`config.mk`:
```
export PLATFORM = asap7
export DESIGN_NAME = cam_lookup_insert_ctrl_flat
export DESIGN_NICKNAME = d
export VERILOG_FILES = /design/src/rtl/cam_lookup_insert_ctrl_pkg.sv /design/src/rtl/cam_lookup_insert_ctrl_if.sv /design/src/rtl/cam_lookup_insert_ctrl_prio_enc8.sv /design/src/rtl/cam_lookup_insert_ctrl.sv /design/src/flat_wrapper.sv
export SDC_FILE = /design/constraint.sdc
export NUM_CORES = 1
export LEC_CHECK = 0
export BUFFER_PORTS_ARGS = -buffer_cell BUFx2_ASAP7_75t_R
export CAP_MARGIN = 10
export CORE_MARGIN = 1
export CORE_UTILIZATION = 45
export CORNER = BC
export DETAILED_ROUTE_END_ITERATION = 16
export GPL_ROUTABILITY_DRIVEN = 0
export PLACE_DENSITY = 0.71
export SLEW_MARGIN = 10
export SYNTH_ARGS = -nofsm -noshare
export SYNTH_HDL_FRONTEND = slang
export SYNTH_SLANG_ARGS = --single-unit
export TNS_END_PERCENT = 1
```
`constraint.sdc`:
```
# times in ps, capacitances in fF
create_clock -name clk -period 170 [get_ports clk]
set_clock_uncertainty 5 [all_clocks]
set_input_delay 42.5 -clock clk [delete_from_list [all_inputs] [get_ports clk]]
set_output_delay 42.5 -clock clk [all_outputs]
set_load 2 [all_outputs]
```
`src/rtl/cam_lookup_insert_ctrl_pkg.sv`:
```
// Shared types and constants for the CAM lookup/insert control slice.
//   cam_op_t      : request opcode (LOOKUP = 0, INSERT = 1)
//   cam_idx_t     : 3-bit CAM entry index
//   cam_key_t     : 8-bit CAM key
//   cam_state_t   : control FSM state (IDLE, SEARCH, WRITE, RESP)
//   CAM_NUM_ENTRIES : number of CAM entries (8)
package cam_ctrl_pkg;

    localparam int unsigned CAM_NUM_ENTRIES = 8;

    typedef enum logic {
        LOOKUP = 1'b0,
        INSERT = 1'b1
    } cam_op_t;

    typedef logic [2:0] cam_idx_t;
    typedef logic [7:0] cam_key_t;

    typedef enum logic [1:0] {
        IDLE,
        SEARCH,
        WRITE,
        RESP
    } cam_state_t;

endpackage

```
`src/rtl/cam_lookup_insert_ctrl_if.sv`:
```
// Bundle of the request, response and CAM-side signals of
// cam_lookup_insert_ctrl.
//   slave  : the controller side (consumes requests, drives CAM ports)
//   master : the environment side (issues requests, models the CAM)
// When CAM_LOOKUP_INSERT_CTRL_FLUSH_EN is defined a 1-bit flush input to
// the controller is added.
interface cam_lookup_insert_ctrl_if;
    import cam_ctrl_pkg::*;

    logic     req_val;
    logic     req_rdy;
    logic     req_op;
    cam_key_t req_data;

    logic     resp_val;
    logic     resp_rdy;
    logic     resp_hit;
    cam_idx_t resp_idx;

    logic     cam_write_en;
    cam_idx_t cam_write_addr;
    cam_key_t cam_write_data;
    logic     cam_search_en;
    cam_key_t cam_search_data;
    logic [CAM_NUM_ENTRIES-1:0] cam_search_match;

`ifdef CAM_LOOKUP_INSERT_CTRL_FLUSH_EN
    logic     flush;

    modport slave (
        input  req_val, req_op, req_data, resp_rdy, cam_search_match, flush,
        output req_rdy, resp_val, resp_hit, resp_idx,
               cam_write_en, cam_write_addr, cam_write_data,
               cam_search_en, cam_search_data
    );

    modport master (
        output req_val, req_op, req_data, resp_rdy, cam_search_match, flush,
        input  req_rdy, resp_val, resp_hit, resp_idx,
               cam_write_en, cam_write_addr, cam_write_data,
               cam_search_en, cam_search_data
    );
`else
    modport slave (
        input  req_val, req_op, req_data, resp_rdy, cam_search_match,
        output req_rdy, resp_val, resp_hit, resp_idx,
               cam_write_en, cam_write_addr, cam_write_data,
               cam_search_en, cam_search_data
    );

    modport master (
        output req_val, req_op, req_data, resp_rdy, cam_search_match,
        input  req_rdy, resp_val, resp_hit, resp_idx,
               cam_write_en, cam_write_addr, cam_write_data,
               cam_search_en, cam_search_data
    );
`endif

endinterface

```
`src/rtl/cam_lookup_insert_ctrl_prio_enc8.sv`:
```
// cam_prio_enc8: 8-bit lowest-set-bit priority encoder.
//   vec : input bit vector
//   idx : index of the lowest set bit of vec (0 when vec is zero)
//   any : 1 when any bit of vec is set
module cam_prio_enc8
    import cam_ctrl_pkg::*;
(
    input  logic [7:0] vec,
    output cam_idx_t   idx,
    output logic       any
);

    logic found;

    always_comb begin
        idx   = '0;
        found = 1'b0;
        for (int unsigned i = 0; i < 8; i++) begin
            if (vec[i] && !found) begin
                idx   = cam_idx_t'(i);
                found = 1'b1;
            end
        end
        any = found;
    end

endmodule

```
`src/rtl/cam_lookup_insert_ctrl.sv`:
```
// cam_lookup_insert_ctrl: control stage in front of an 8 x 8-bit CAM.
// Accepts lookup/insert requests, drives the CAM search/write ports, masks
// the CAM match vector with per-entry valid bits, allocates entries (lowest
// free first, round-robin victim when full) and returns hit/index.
// Ports:
//   clk    : clock
//   reset  : synchronous active-high reset
//   bus    : cam_lookup_insert_ctrl_if.slave
//            req_val/req_rdy/req_op/req_data   request channel
//            resp_val/resp_rdy/resp_hit/resp_idx response channel
//            cam_write_en/addr/data, cam_search_en/data, cam_search_match
// Optional: define CAM_LOOKUP_INSERT_CTRL_FLUSH_EN to add bus.flush, which
// empties the table when sampled in IDLE (priority over req_val).
module cam_lookup_insert_ctrl
    import cam_ctrl_pkg::*;
#(
    parameter int unsigned p_num_entries = 8,
    parameter int unsigned p_data_nbits  = 8
) (
    input  logic                     clk,
    input  logic                     reset,
    cam_lookup_insert_ctrl_if.slave  bus
);

    cam_state_t                state_q;
    cam_state_t                state_d;
    cam_op_t                   op_r;
    logic [p_data_nbits-1:0]   key_r;
    logic [p_num_entries-1:0]  valid;
    cam_idx_t                  victim;
    cam_idx_t                  alloc_r;
    logic                      alloc_victim_r;
    logic                      hit_r;
    cam_idx_t                  idx_r;

    logic [7:0]                match_masked;
    cam_idx_t                  match_idx;
    logic                      match_any;
    cam_idx_t                  free_idx;
    logic                      free_any;
    cam_idx_t                  alloc;
    logic                      flush_req;

`ifdef CAM_LOOKUP_INSERT_CTRL_FLUSH_EN
    assign flush_req = bus.flush;
`else
    assign flush_req = 1'b0;
`endif

    // Stale CAM contents never hit: matches only count on valid entries.
    assign match_masked = bus.cam_search_match & valid;

    cam_prio_enc8 u_match_enc (
        .vec (match_masked),
        .idx (match_idx),
        .any (match_any)
    );

    cam_prio_enc8 u_free_enc (
        .vec (~valid),
        .idx (free_idx),
        .any (free_any)
    );

    assign alloc = free_any ? free_idx : victim;

    // State register
    always_ff @(posedge clk) begin
        if (reset) begin
            state_q <= IDLE;
        end else begin
            state_q <= state_d;
        end
    end

    // Next-state logic
    always_comb begin
        state_d = state_q;
        case (state_q)
            IDLE: begin
                if (!flush_req && bus.req_val) begin
                    state_d = SEARCH;
                end
            end
            SEARCH: begin
                if (op_r == INSERT && !match_any) begin
                    state_d = WRITE;
                end else begin
                    state_d = RESP;
                end
            end
            WRITE: begin
                state_d = RESP;
            end
            RESP: begin
                if (bus.resp_rdy) begin
                    state_d = IDLE;
                end
            end
            default: begin
                state_d = IDLE;
            end
        endcase
    end

    // Output logic
    always_comb begin
        bus.req_rdy         = (state_q == IDLE) && !flush_req;
        bus.resp_val        = (state_q == RESP);
        bus.resp_hit        = hit_r;
        bus.resp_idx        = idx_r;
        bus.cam_search_en   = (state_q == SEARCH);
        bus.cam_search_data = key_r;
        bus.cam_write_en    = (state_q == WRITE);
        bus.cam_write_addr  = alloc_r;
        bus.cam_write_data  = key_r;
    end

    // Request, table and response registers
    always_ff @(posedge clk) begin
        if (reset) begin
            op_r           <= LOOKUP;
            key_r          <= '0;
            valid          <= '0;
            victim         <= '0;
            alloc_r        <= '0;
            alloc_victim_r <= 1'b0;
            hit_r          <= 1'b0;
            idx_r          <= '0;
        end else begin
            case (state_q)
                IDLE: begin
                    if (flush_req) begin
                        valid  <= '0;
                        victim <= '0;
                    end else if (bus.req_val) begin
                        op_r  <= cam_op_t'(bus.req_op);
                        key_r <= bus.req_data;
                    end
                end
                SEARCH: begin
                    if (op_r == LOOKUP || match_any) begin
                        hit_r <= match_any;
                        idx_r <= match_idx;
                    end else begin
                        alloc_r        <= alloc;
                        alloc_victim_r <= !free_any;
                    end
                end
                WRITE: begin
                    valid[alloc_r] <= 1'b1;
                    if (alloc_victim_r) begin
                        victim <= victim + 3'd1;
                    end
                    hit_r <= 1'b0;
                    idx_r <= alloc_r;
                end
                default: begin
                end
            endcase
        end
    end

endmodule

```
`src/flat_wrapper.sv`:
```
// flat-port wrapper written by rule: the top's interface ports become plain ports
module cam_lookup_insert_ctrl_flat import cam_ctrl_pkg::*;
#(
    parameter int unsigned p_num_entries = 8,
    parameter int unsigned p_data_nbits  = 8
)
  (clk, reset, bus_req_val, bus_req_op, bus_req_data, bus_resp_rdy, bus_cam_search_match, bus_req_rdy, bus_resp_val, bus_resp_hit, bus_resp_idx, bus_cam_write_en, bus_cam_write_addr, bus_cam_write_data, bus_cam_search_en, bus_cam_search_data);
  cam_lookup_insert_ctrl_if bus_i ();
  input  logic clk;
  input  logic reset;
  input wire logic [$bits(bus_i.req_val)-1:0] bus_req_val;
  input wire logic [$bits(bus_i.req_op)-1:0] bus_req_op;
  input wire logic [$bits(bus_i.req_data)-1:0] bus_req_data;
  input wire logic [$bits(bus_i.resp_rdy)-1:0] bus_resp_rdy;
  input wire logic [$bits(bus_i.cam_search_match)-1:0] bus_cam_search_match;
  output wire logic [$bits(bus_i.req_rdy)-1:0] bus_req_rdy;
  output wire logic [$bits(bus_i.resp_val)-1:0] bus_resp_val;
  output wire logic [$bits(bus_i.resp_hit)-1:0] bus_resp_hit;
  output wire logic [$bits(bus_i.resp_idx)-1:0] bus_resp_idx;
  output wire logic [$bits(bus_i.cam_write_en)-1:0] bus_cam_write_en;
  output wire logic [$bits(bus_i.cam_write_addr)-1:0] bus_cam_write_addr;
  output wire logic [$bits(bus_i.cam_write_data)-1:0] bus_cam_write_data;
  output wire logic [$bits(bus_i.cam_search_en)-1:0] bus_cam_search_en;
  output wire logic [$bits(bus_i.cam_search_data)-1:0] bus_cam_search_data;
  assign bus_i.req_val = bus_req_val;
  assign bus_i.req_op = bus_req_op;
  assign bus_i.req_data = bus_req_data;
  assign bus_i.resp_rdy = bus_resp_rdy;
  assign bus_i.cam_search_match = bus_cam_search_match;
  assign bus_req_rdy = bus_i.req_rdy;
  assign bus_resp_val = bus_i.resp_val;
  assign bus_resp_hit = bus_i.resp_hit;
  assign bus_resp_idx = bus_i.resp_idx;
  assign bus_cam_write_en = bus_i.cam_write_en;
  assign bus_cam_write_addr = bus_i.cam_write_addr;
  assign bus_cam_write_data = bus_i.cam_write_data;
  assign bus_cam_search_en = bus_i.cam_search_en;
  assign bus_cam_search_data = bus_i.cam_search_data;
  cam_lookup_insert_ctrl #(.p_num_entries(p_num_entries), .p_data_nbits(p_data_nbits)) u_core (.clk(clk), .reset(reset), .bus(bus_i));
endmodule
```
# Word-level counts from Yosys, hierarchy flattened
# Cells that the tools add are included.
[totals] elab_cells=104 out_inout_bits=27 register_bits=30
[op_classes] muxes=41 n_addsub=1 bitwise=5 magnitude_cmp=2 n_eq_ne=6 n_reduce_logical=40
[ops] operator="3-bit 2-to-1 mux" count=14
[ops] operator="1-bit 2-to-1 mux" count=21
[ops] operator="1-bit logical AND" count=16
[ops] operator="1-bit zero test" count=16
[ops] operator="2-bit AND reduction" count=5
[ops] operator="8-bit bitwise AND" count=1
[ops] operator="8-bit inverter" count=1
[ops] operator="8-bit bitwise OR" count=1
[ops] operator="2-bit case mux with 4 select lines" count=1
[ops] operator="3-bit case mux with 2 select lines" count=1
[ops] operator="2-bit == test (second input constant)" count=2
[ops] operator="3-bit by 4-bit < comparator with 1-bit output (second input constant)" count=1
[ops] operator="2-bit 2-to-1 mux" count=2
[ops] operator="2-bit != test (second input constant)" count=2
[ops] operator="3-bit by 1-bit adder with 3-bit output (second input constant)" count=1
[ops] operator="1-bit demux with 3-bit select" count=1
[ops] operator="3-bit by 1-bit >= comparator with 1-bit output (second input constant)" count=1
[ops] operator="2-bit by 1-bit == test with 1-bit output (second input constant)" count=1
[ops] operator="2-bit zero test" count=1
[ops] operator="2-bit by 1-bit != test with 1-bit output (second input constant)" count=1
[ops] operator="1-bit inverter" count=2
[ops] operator="1-bit case mux with 2 select lines" count=1
[ops] operator="2-bit nonzero test" count=1
[ops] operator="1-bit logical OR" count=1

# Longest topological paths before layout
# Gate-level depths: netlist (run 1).
[depth] ltp_word=27 mapped_depth=6

# Cells and area by module
# A second synthesis (run 1) with hierarchy kept.
[unflattened] cells_unflattened=205 hier_area_um2=23.722
[modules_own_cells] mod="cam_lookup_insert_ctrl" cells_per_inst=171 instances=1 area_per_inst_um2=20.864
[modules_own_cells] mod="cam_prio_enc8" cells_per_inst=17 instances=2 area_per_inst_um2=1.429

# Least setup slack after synthesis (run 1)
# No wires, ideal clock.
[synth_path] path_type="register -> register" start="reg u_core.state_q[1]" end="reg u_core.alloc_r[0] (netlist: u_core.bus.cam_write_addr[0])" arrival_ps=169.8 path_stages_with_launch=7 t_required_ps=149.8 period_less_slack_ps=190.0 slack_ps=-20.0 setup_time_ps=15.2 cell_sequence="DFFHQNx1 > INVx2 > OR3x1 > OR5x1 > BUFx6f > NAND2x1 > OA211x2"
[synth_via] elab_chain_len=2
[synth_lines] element="from (decl)" line_no="cam_lookup_insert_ctrl.sv:25" source="cam_state_t state_q;"
[synth_lines] element="from (signal assigned)" line_no="cam_lookup_insert_ctrl.sv:72" source="state_q <= state_d;"
[synth_lines] element="2-bit by 1-bit == test with 1-bit output" line_no="cam_lookup_insert_ctrl.sv:131" source="case (state_q)"
[synth_lines] element="2-bit AND reduction (no source line)"
[synth_lines] element="to (signal assigned)" line_no="cam_lookup_insert_ctrl.sv:146" source="alloc_r <= alloc;"
[synth_lines] element="to (decl)" line_no="cam_lookup_insert_ctrl.sv:31" source="cam_idx_t alloc_r;"
# Every way passes these cells.
# A chain may end at the register's enable or synchronous reset.

# Worst setup path after layout (run 1)
[layout_path] start="reg u_core.state_q[1]" end="out bus_cam_write_en"
[layout_via] elab_chain_len=1
[layout_lines] element="2-bit == test" line_no="cam_lookup_insert_ctrl.sv:114" source="bus.cam_write_en = (state_q == WRITE);"
[layout_lines] element="to (decl)" line_no="flat_wrapper.sv:20" source="output wire logic [$bits(bus_i.cam_write_en)-1:0] bus_cam_write_en;"
# Every way passes these cells.

==> results of run 1 <==
[area by class of cell]
type	instances	area, µm²
Clock buffer	7	0.554
Multi-Input combinational cell	108	11.6
Fill cell	300	18.7
Sequential cell	30	8.76
Inverter	32	1.50
Clock inverter	1	0.0729
Tap cell	52	1.52
Timing Repair Buffer	88	7.33
[registers in the layout, summed over array words and instances (netlist names)]
register	flops
u_core.op_r	1
u_core.bus.cam_write_addr	3
u_core.victim	3
u_core.bus.cam_search_data	8
u_core.bus.resp_idx	3
u_core.bus.resp_hit	1
u_core.alloc_victim_r	1
u_core.valid	8
u_core.state_q	2
[per-layer routing]
metal / global-route usage (%) / wire, µm / vias to the layer above
M5: 3.85 / 32 / 2
M2: 15.7 / 183 / 990
M6: 0 / 0 / 0
M4: 2.59 / 36 / 45
M7: 0 / 0 / -
M3: 14.9 / 241 / 103
M1: - / - / 793
[where the power goes]
| part | switching [mW] | internal [mW] |
|---|---|---|
| combinational | 0.133 | 0.148 |
| clock | 0.0983 | 0.0642 |
| sequential | 0.0113 | 0.305 |
| total | 0.243 | 0.517 |
[stage by stage]
step                power (mW)  instance area, µm²
floorplan                0.506                23.2
global placement         0.589                30.1
detailed placement       0.590                30.1
CTS                      0.757                31.2
global route             0.782                31.4
finish                   0.760                31.4
[timing repair]
action | in CTS | in global routing
gates resized for setup | 7 | 3
setup buffers | 2 | 1
pin swaps | 10 | 2
endpoints found under the setup margin | 13 | 16
[worst max-delay path: cells and delay by family, from the launching register on]
kind                   cells  cell delay (ps)
buffers and inverters      5               51
AND/OR/NAND/NOR            1                9
flip-flops                 1               46
[worst max path at each step]
stage / from / endpoint / cells past startpoint
2_1_floorplan: u_core.state_q[1] / u_core.bus.cam_write_addr[0] / 6
3_3_place_gp: bus_cam_search_match[5] / u_core.alloc_victim_r / 6
3_5_place_dp: bus_cam_search_match[5] / u_core.alloc_victim_r / 6
4_1_cts: u_core.state_q[1] / bus_cam_write_en / 6
5_1_grt: u_core.state_q[1] / bus_cam_write_en / 6
6_report: u_core.state_q[1] / bus_cam_write_en / 6
[synthesized netlist by cell type (all sizes together)]
library cell	count
AND2	5
AND3	4
AND4	6
AO21	17
AO211	1
AO22	4
AO32	2
AOI21	4
AOI211	3
AOI22	1
AOI221	1
BUF	18
DFFHQN	30
INV	32
NAND2	11
NOR2	7
OA21	8
OA211	17
OA31	1
OAI21	1
OR2	2
OR3	8
OR4	3
OR5	1
XOR2	1
[logic make-up (layout without fill, tap and decap cells)]
| family | count (synthesis) | in the layout |
|---|---|---|
| buf+inv | 50 | 128 |
| flops | 30 | 30 |
| compound gates | 60 | 60 |
| xor+xnor | 1 | 1 |
| simple gates | 47 | 47 |
[placed cells by master, fill, tap and decap left out, drive strengths merged, types with 2 or more instances in the layout]
cell type,instances
OR3,8
OR2,2
OR4,3
DFFHQN,30
NAND2,11
AND3,4
AO22,4
AOI211,3
AOI21,4
NOR2,7
BUF,95
OA211,17
OA21,8
AO21,17
INV,33
AND4,6
AND2,5
AO32,2
==> summary.md, run 1 <==
| Metric | Value |
|---|---|
| R2R cell count | `6` |
| Setup crit end kind | `output pin` |
| Dpl cells | `between 300 and 400` |
| Worst setup margin | `-22.0 ps` |
| CP cell instances | `INVx2, BUFx6f, NAND2x2, INVx3, BUFx6f, BUFx6f` |
| Hold-fix buffers, CTS | `0` |
| Hold Path Stages | `2` |
| Largest net degree at the start of global routing | `15` |
| Data arrival, critical path | `145 ps` |
| Die ar. | `between 80 and 90 µm²` |
| WL final | `a little under 500 µm` |
| Critical path's slowest cell | `DFFHQNx2` |
| # diodes | `0` |
| GRT Total Usage | `7.59%` |
| Input/output buffers | `47` |
| Post-synthesis adder-cell area fraction | `0%` |
| Crit Reg-Reg Startpoint | `u_core.valid[0]` |
| Compound-Gate Fraction of Synth Area | `30.3%` |
| Crit path kind | `flip-flop to output pin` |
| Setup violators final | `14` |
| Height of the die | `9.17 µm` |
| Final non-filler cell total | `between 300 and 400` |
| Unrepaired setup endpoints after global routing | `yes` |
| Yosys cell types | `30` |
| Core Area | `50.0 µm²` |
| Ranking of synthesized cells by area | `DFFHQNx1 (38%), OA211x2 (8.6%), AO21x1 (5.7%), INVx1 (5.1%), BUFx2 (5.0%)` |
| Cts bufs inserted | `5` |
| Worst r2r dst | `u_core.bus.cam_write_addr[2]` |
| Fmax | `5210 MHz` |
| Fin crit share | `113%` |
| Clock sinks | `30` |
| Max cap viols | `0` |
| Critical path's largest stage delay | `46 ps` |
| Hold_ws | `about 11 ps` |
| Gate Count Post-Synth | `~190` |
| Die Span X | `slightly above 9 µm` |
| Lkg Pwr | `around 21 nW` |
| Drt drc | `0` |
| HPWL Detailed | `402 µm` |
| Syn_nets | `209` |
| Initial DRT Pass Iterations | `4` |
| Peak supply drop | `approximately 4.6 mV` |
| Number of global-route vias before repair | `1,865` |
| Post-route ant nets | `0` |
| CTS tree | `done` |
| Mapped Area | `23.1 µm²` |
| Final nets | `between 200 and 300` |
| I/O pin count | `48` |
| Final core utilization | `a little over three fifths` |
| Power Density | `24,200 nW/µm²` |
| Min-delay src | `bus_resp_rdy` |
| Yosys reg bits | `30` |
| Via Count | `1,933` |
| Critical Path Start Type | `flip-flop` |
| First-pass GRT wire length | `811 µm` |
| Status | `finished, violations left` |
| CP dominant cell by count | `BUFx6f` |
| Synthesis warning total | `1` |
| Final Critical Period | `192 ps` |
| Drt wl/cell | `around 1.6 µm` |
| Rows | `26` |
| Post-synthesis simple-gate area fraction | `between 10% and 20%` |
| Setup TNS | `-158 ps` |
| Layout cell share with drive strength beyond 1 | `approximately 55%` |
| Vias per Instance | `~6.1` |
| Clock transition at path regs | `24 ps` |
| Syn_area_per_cell | `~0.12 µm²` |
| Clock latency on the worst-skew pair | `38 ps` |
| Max clock buf depth | `2` |
| Hold Path Class | `input port to flip-flop` |
| Tightest Pin Transition | `71.0 ps` |
| R2R Setup Slk | `-15 ps` |
| Fin. max-slew vios | `0` |
| Failing checks | `negative setup slack` |
| Rel. slew slack | `between 70% and 80%` |
| Detailed router's first-iteration violation count | `66` |
| CTS H-Tree Depth | `2` |
| Final Hold Viols | `0` |
| Area grow syn2layout | `35.6%` |
| Clk root buf | `BUFx2` |
| Dpl ws | `-24.0 ps` |
| Total gr overflow | `0` |
| Worst Path Required | `~120 ps` |
| Main combinational cell family by area after synthesis | `compound AO/OA/AOI/OAI gates` |
| Sequential share of the synthesized area | `37.8%` |
| Initial Utilization | `between 40% and 50%` |
| CP Max Fanout | `2` |
| Hold EP | `u_core.state_q[1]` |
| Cell taking the most area after synthesis | `DFFHQNx1` |
| Post-synthesis xor/xnor area fraction | `0.693%` |
| Yosys top cell area share | `37.8%` |
Power figures use the tool's default switching activity.
==> run 2, diff against run 1 <==
PLACE_DENSITY = 0.69   (was 0.71)
clock period = 185 ps   (was 170 ps; I/O delays follow)
==> run 2 against run 1 <==
  * Hold slack gained 5.0 ps
  * The run still ends with negative setup slack unresolved
  * First-iteration DRC count shrank 73%
  * Final cell count decreased by 0.63%
==> summary.md, run 2 (synthesis gave the netlist of run 1 again) <==
| Metric | Value |
|---|---|
| Unrepaired setup endpoints after global routing | `yes` |
| Initial Utilization | `between 40% and 50%` |
| R2R cell count | `6` |
| Input/output buffers | `47` |
| Hold EP | `u_core.state_q[1]` |
| PnR Total Power | `732 µW` |
| Commonest non-fill, non-tap cell in the layout | `BUFx2` |
| Die Span X | `9.17 µm` |
| Drt drc | `0` |
| Setup crit end kind | `flip-flop` |
| Die ar. | `~84 µm²` |
| Height of the die | `between 9 and 10 µm` |
| Max cap viols | `0` |
| Final nets | `approximately 280` |
| Number of global-route vias before repair | `between 1,500 and 2,000` |
| CP Max Fanout | `8` |
| Rel. slew slack | `73.6%` |
| Hold Path Stages | `2` |
| Fin. max-slew vios | `0` |
| CTS tree | `done` |
| R2R Setup Slk | `-3 ps` |
| WL final | `between 500 and 600 µm` |
| Dpl cells | `roughly 300` |
| Lkg Pwr | `around 21 nW` |
| Worst Path Required | `around 210 ps` |
| Status | `finished, violations left` |
| CP cell instances | `INVx1, AO22x2, OR5x2, BUFx6f, NAND2x1, OA211x2` |
| Critical path's slowest cell | `OR5x2` |
| Max clock buf depth | `2` |
| First-pass GRT wire length | `just over 800 µm` |
| Final non-filler cell total | `316` |
| Total gr overflow | `0` |
| DRT M2 WL | `around 190 µm` |
| Initial DRT Pass Iterations | `4` |
| Clk root buf | `BUFx2` |
| Crit path kind | `flip-flop to flip-flop` |
| Peak supply drop | `around 5.1 mV` |
| Rows | `26` |
| Worst setup margin | `-3.08 ps` |
| Hold-fix buffers, CTS | `0` |
| Failing checks | `negative setup slack` |
| Vias per Instance | `between 6 and 7` |
| Critical Path Start Type | `flip-flop` |
| Clock latency on the worst-skew pair | `37 ps` |
| Clock sinks | `30` |
| Final Critical Period | `~190 ps` |
| Worst r2r dst | `u_core.bus.cam_write_addr[2]` |
| Post-route ant nets | `0` |
| # diodes | `0` |
| Setup violators final | `6` |
| Detailed router's first-iteration violation count | `18` |
| Gate power share | `between 30% and 40%` |
| Clk pwr share | `roughly a quarter` |
| Flop pwr share | `39.9%` |
| M4 WL | `between 40 and 50 µm` |
| Largest net degree at the start of global routing | `20` |
| I/O pin count | `48` |
| Min-delay src | `bus_resp_rdy` |
| Internal power | `a little over 500 µW` |
| Critical path's largest stage delay | `about 48 ps` |
| Layout cell share with drive strength beyond 1 | `approximately 55%` |
| Cts bufs inserted | `5` |
| Hold Path Class | `input port to flip-flop` |
| Data arrival, critical path | `around 210 ps` |
| Final Hold Viols | `0` |
| Net switching power | `219 µW` |
| M3 wire length | `around 240 µm` |
| HPWL Detailed | `~400 µm` |
| Drt wl/cell | `around 1.6 µm` |
| Core Area | `about 50 µm²` |
| Clock transition at path regs | `roughly 22 ps` |
| Fin crit share | `102%` |
| Dpl cell area | `slightly below 30 µm²` |
| Fmax | `5320 MHz` |
| Area grow syn2layout | `35.9%` |
| Via Count | `approximately 2,000` |
| Setup crit start | `u_core.valid[0]` |
| Net Sw Frac | `around 30%` |
| Hold_ws | `roughly 16 ps` |
| GRT Total Usage | `7.53%` |
| Setup TNS | `-12.5 ps` |
| Most frequent cells in the layout | `BUFx2 (49), BUFx3 (37), DFFHQNx1 (28)` |
| CTS H-Tree Depth | `2` |
| Tightest Pin Transition | `around 85 ps` |
| Power Density | `23,300 nW/µm²` |
| Post-Layout Inst Area | `approximately 31 µm²` |
| Crit Reg-Reg Startpoint | `u_core.valid[0]` |
run 2: power groups by stage:
stage                     combinational (mW)  clock [mW]  sequential [mW]
after floorplan                        0.162           0            0.303
after global placement                 0.230           0            0.302
after detailed placement               0.231           0            0.302
after CTS                              0.261       0.178            0.292
after global routing                   0.273       0.184            0.293
final                                  0.263       0.177            0.292
run 2: worst max-delay path, delay by kind of cell (launching register included):
kind,cells,cell delay [ps]
buffers and inverters,2,31
AO/OA/AOI/OAI,2,41
AND/OR/NAND/NOR,2,56
flip-flops,1,45
run 2: final cells by class:
class | instances | area, µm²
fillers | 304 | 18.6
multi-input cells | 108 | 11.6
flip-flops and latches | 30 | 8.78
repair buffers | 86 | 7.22
inverters | 32 | 1.52
well taps | 52 | 1.52
clock buffers | 8 | 0.787
run 2: repair_timing:
item                                    in CTS  in global routing
resized for setup                           14                  4
setup buffers                                5                  0
pin swaps                                    5                  1
endpoints found under the setup margin       8                 10
run 2: metal layers:
| layer | track usage (%) | part of all wire, % | vias to the layer above |
|---|---|---|---|
| M6 | 0 | 0 | 0 |
| M1 | - | - | 789 |
| M2 | 16.4 | 38 | 1018 |
| M4 | 2.59 | 8.7 | 42 |
| M3 | 14.2 | 47 | 107 |
| M7 | 0 | 0 | - |
| M5 | 3.55 | 6.4 | 0 |
run 2: how the worst max path moves through the flow:
stage	endpoint	slack, ps	cells past startpoint
after floorplan	u_core.bus.cam_write_addr[0]	-1	6
after global placement	u_core.alloc_victim_r	-12	6
after detailed placement	u_core.alloc_victim_r	-14	6
after CTS	bus_cam_write_en	-2	5
after global routing	bus_cam_write_en	-8	5
final	u_core.bus.cam_write_addr[2]	-3	6
run 2: metrics by stage:
stage | worst slack (ps) | util [%]
after floorplan | -1.01 | -
after global placement | -12.2 | 59.3
after detailed placement | -13.8 | 59.3
after CTS | -1.94 | 62.7
after global routing | -7.85 | 62.8
final | -3.08 | 62.8
==> run 3, diff against run 2 <==
GPL_TIMING_DRIVEN = 0   (was unset)
SLEW_MARGIN = 40   (was 10)
==> run 3 against run 2 <==
  * The run still ends with negative setup slack unresolved
  * Via count shrank 4.6%
  * Design area fell by 4.5%
  * Core utilization down 2.9 points
  * Sequential power hardly changed
  * Sequential cell count unchanged
  * Highest routed layer unchanged
  * Maximum frequency down 1.6%
  * Sequential share of layout area increased by 1.3 points
==> summary.md, run 3 (synthesis gave the netlist of run 1 again) <==
| Metric | Value |
|---|---|
| Commonest non-fill, non-tap cell in the layout | `BUFx2` |
| WL final | `about 500 µm` |
| Internal power | `460 µW` |
| Number of global-route vias before repair | `between 1,500 and 2,000` |
| Net switching power | `between 200 and 250 µW` |
| Rel. slew slack | `88.0%` |
| Fmax | `~5200 MHz` |
| Most frequent cells in the layout | `BUFx2 (63), DFFHQNx1 (29), INVx1 (22)` |
| Initial DRT Pass Iterations | `4` |
| Setup crit end kind | `flip-flop` |
| Max cap viols | `0` |
| Hold-fix buffers, CTS | `0` |
| Area grow syn2layout | `29.7%` |
| Vias per Instance | `slightly above 6` |
| Final Critical Period | `~190 ps` |
| Final nets | `about 270` |
| Clk root buf | `BUFx2` |
| Hold Path Class | `input port to flip-flop` |
| Power Density | `between 20,000 and 25,000 nW/µm²` |
| Worst Path Required | `209 ps` |
| Fin. max-slew vios | `0` |
| Rows | `26` |
| Gate power share | `36.3%` |
| First-pass GRT wire length | `approximately 800 µm` |
| Clock latency on the worst-skew pair | `~36 ps` |
| CP Max Fanout | `5` |
| Layout cell share with drive strength beyond 1 | `between 50% and 60%` |
| Tightest Pin Transition | `slightly below 40 ps` |
| Final non-filler cell total | `304` |
| Clock transition at path regs | `around 21 ps` |
| Drt wl/cell | `1.60 µm` |
| Final Hold Viols | `0` |
| Via Count | `between 1,500 and 2,000` |
| Failing checks | `negative setup slack` |
| Drt drc | `0` |
| Worst setup margin | `-6.17 ps` |
| Lkg Pwr | `19.7 nW` |
| Input/output buffers | `45` |
| Crit Reg-Reg Startpoint | `u_core.state_q[1]` |
| Final core utilization | `60.0%` |
| I/O pin count | `48` |
| Dpl cells | `about 290` |
| Max clock buf depth | `2` |
| Detailed router's first-iteration violation count | `63` |
| Worst Path Buf+Inv | `2` |
| Setup crit start | `u_core.state_q[1]` |
| Min-delay src | `bus_resp_rdy` |
| Critical Path Start Type | `flip-flop` |
| Fin crit share | `103%` |
| CP delay by family, top | `simple AND/OR/NAND/NOR gates` |
| HPWL Detailed | `371 µm` |
| Dpl ws | `-13.6 ps` |
| Cts bufs inserted | `5` |
| Height of the die | `between 9 and 10 µm` |
| Die Span X | `9.17 µm` |
| Setup violators final | `9` |
| Core Area | `50.0 µm²` |
| Flop pwr share | `a little over two fifths` |
| Peak supply drop | `4.77 mV` |
| Total gr overflow | `0` |
| CTS tree | `done` |
| Net Sw Frac | `32.0%` |
| Crit path kind | `flip-flop to flip-flop` |
| Status | `finished, violations left` |
| Critical path's slowest cell | `DFFHQNx2` |
| Clock sinks | `30` |
| Die ar. | `about 84 µm²` |
| CP cell instances | `INVx2, OR3x1, OR5x1, BUFx6f, NAND2x1, OA211x2` |
| Critical path's largest stage delay | `between 50 and 60 ps` |
| Unrepaired setup endpoints after global routing | `yes` |
| GRT Total Usage | `under 10%` |
| # diodes | `0` |
| Largest net degree at the start of global routing | `12` |
| Data arrival, critical path | `~220 ps` |
| Post-route ant nets | `0` |
| Initial Utilization | `about 46%` |
| Clk pwr share | `between 20% and 30%` |
| CTS H-Tree Depth | `2` |
## run 3: changes by cell type in the layout (fill, tap and decap cells not counted), sizes merged
cell | previous run | this run
INV | 32 | 33
BUF | 94 | 81
## run 3: stage by stage
step	power [mW]	cell area, µm²	hold WS, ps	setup TNS [ps]
global route	0.699	30.0	15.0	-77.3
detailed placement	0.524	27.9	36.0	-75.3
finish	0.676	30.0	16.4	-28.1
floorplan	0.465	23.2	34.4	-2.61
global placement	0.523	27.9	35.8	-70.7
CTS	0.680	29.9	15.9	-24.8
## run 3: final timing paths
kind                                                to  slack (ps)  cells after the start
worst max register to register   u_core.alloc_victim_r          -6                      6
worst min register to register  u_core.bus.resp_idx[2]          37                      1
worst max-delay path             u_core.alloc_victim_r          -6                      6
worst min-delay path                 u_core.state_q[1]          16                      2
## run 3: cell type report
type | count | area (µm²)
tap | 52 | 1.52
clock buffer | 7 | 0.510
buffer | 17 | 1.40
multi-input combinational | 108 | 11.6
timing repair buffer | 57 | 4.55
inverter | 32 | 1.57
sequential | 30 | 8.76
clock inverter | 1 | 0.0729
fill | 290 | 20.0
## run 3: timing repair
action,in CTS,in global routing
cloned,1,0
setup buffers,11,0
gates resized for setup,15,5
pin swaps,8,2
endpoints found under the setup margin,10,14
## run 3: worst register-to-register path, stage by stage, from the launching register on
cell	delay (ps)
DFFHQNx2	53
INVx2	13
OR3x1	21
OR5x1	41
BUFx6f	22
NAND2x1	9
OA211x2	21
## run 3: power groups by stage
| stage | combinational [mW] | sequential [mW] | clock, mW |
|---|---|---|---|
| 2_1_floorplan | 0.162 | 0.303 | 0 |
| 3_3_place_gp | 0.219 | 0.304 | 0 |
| 3_5_place_dp | 0.220 | 0.304 | 0 |
| 4_1_cts | 0.246 | 0.293 | 0.141 |
| 5_1_grt | 0.256 | 0.294 | 0.148 |
| 6_report | 0.246 | 0.293 | 0.137 |
## run 3: per-layer routing
metal	global-route usage [%]	routed length, µm	vias up	share of wire, %
M5	3.50	36	0	7.4
M3	13.6	227	125	47
M7	0	0	-	0
M2	15.8	179	933	37
M6	0	0	0	0
M1	-	-	765	-
M4	2.63	43	43	8.8
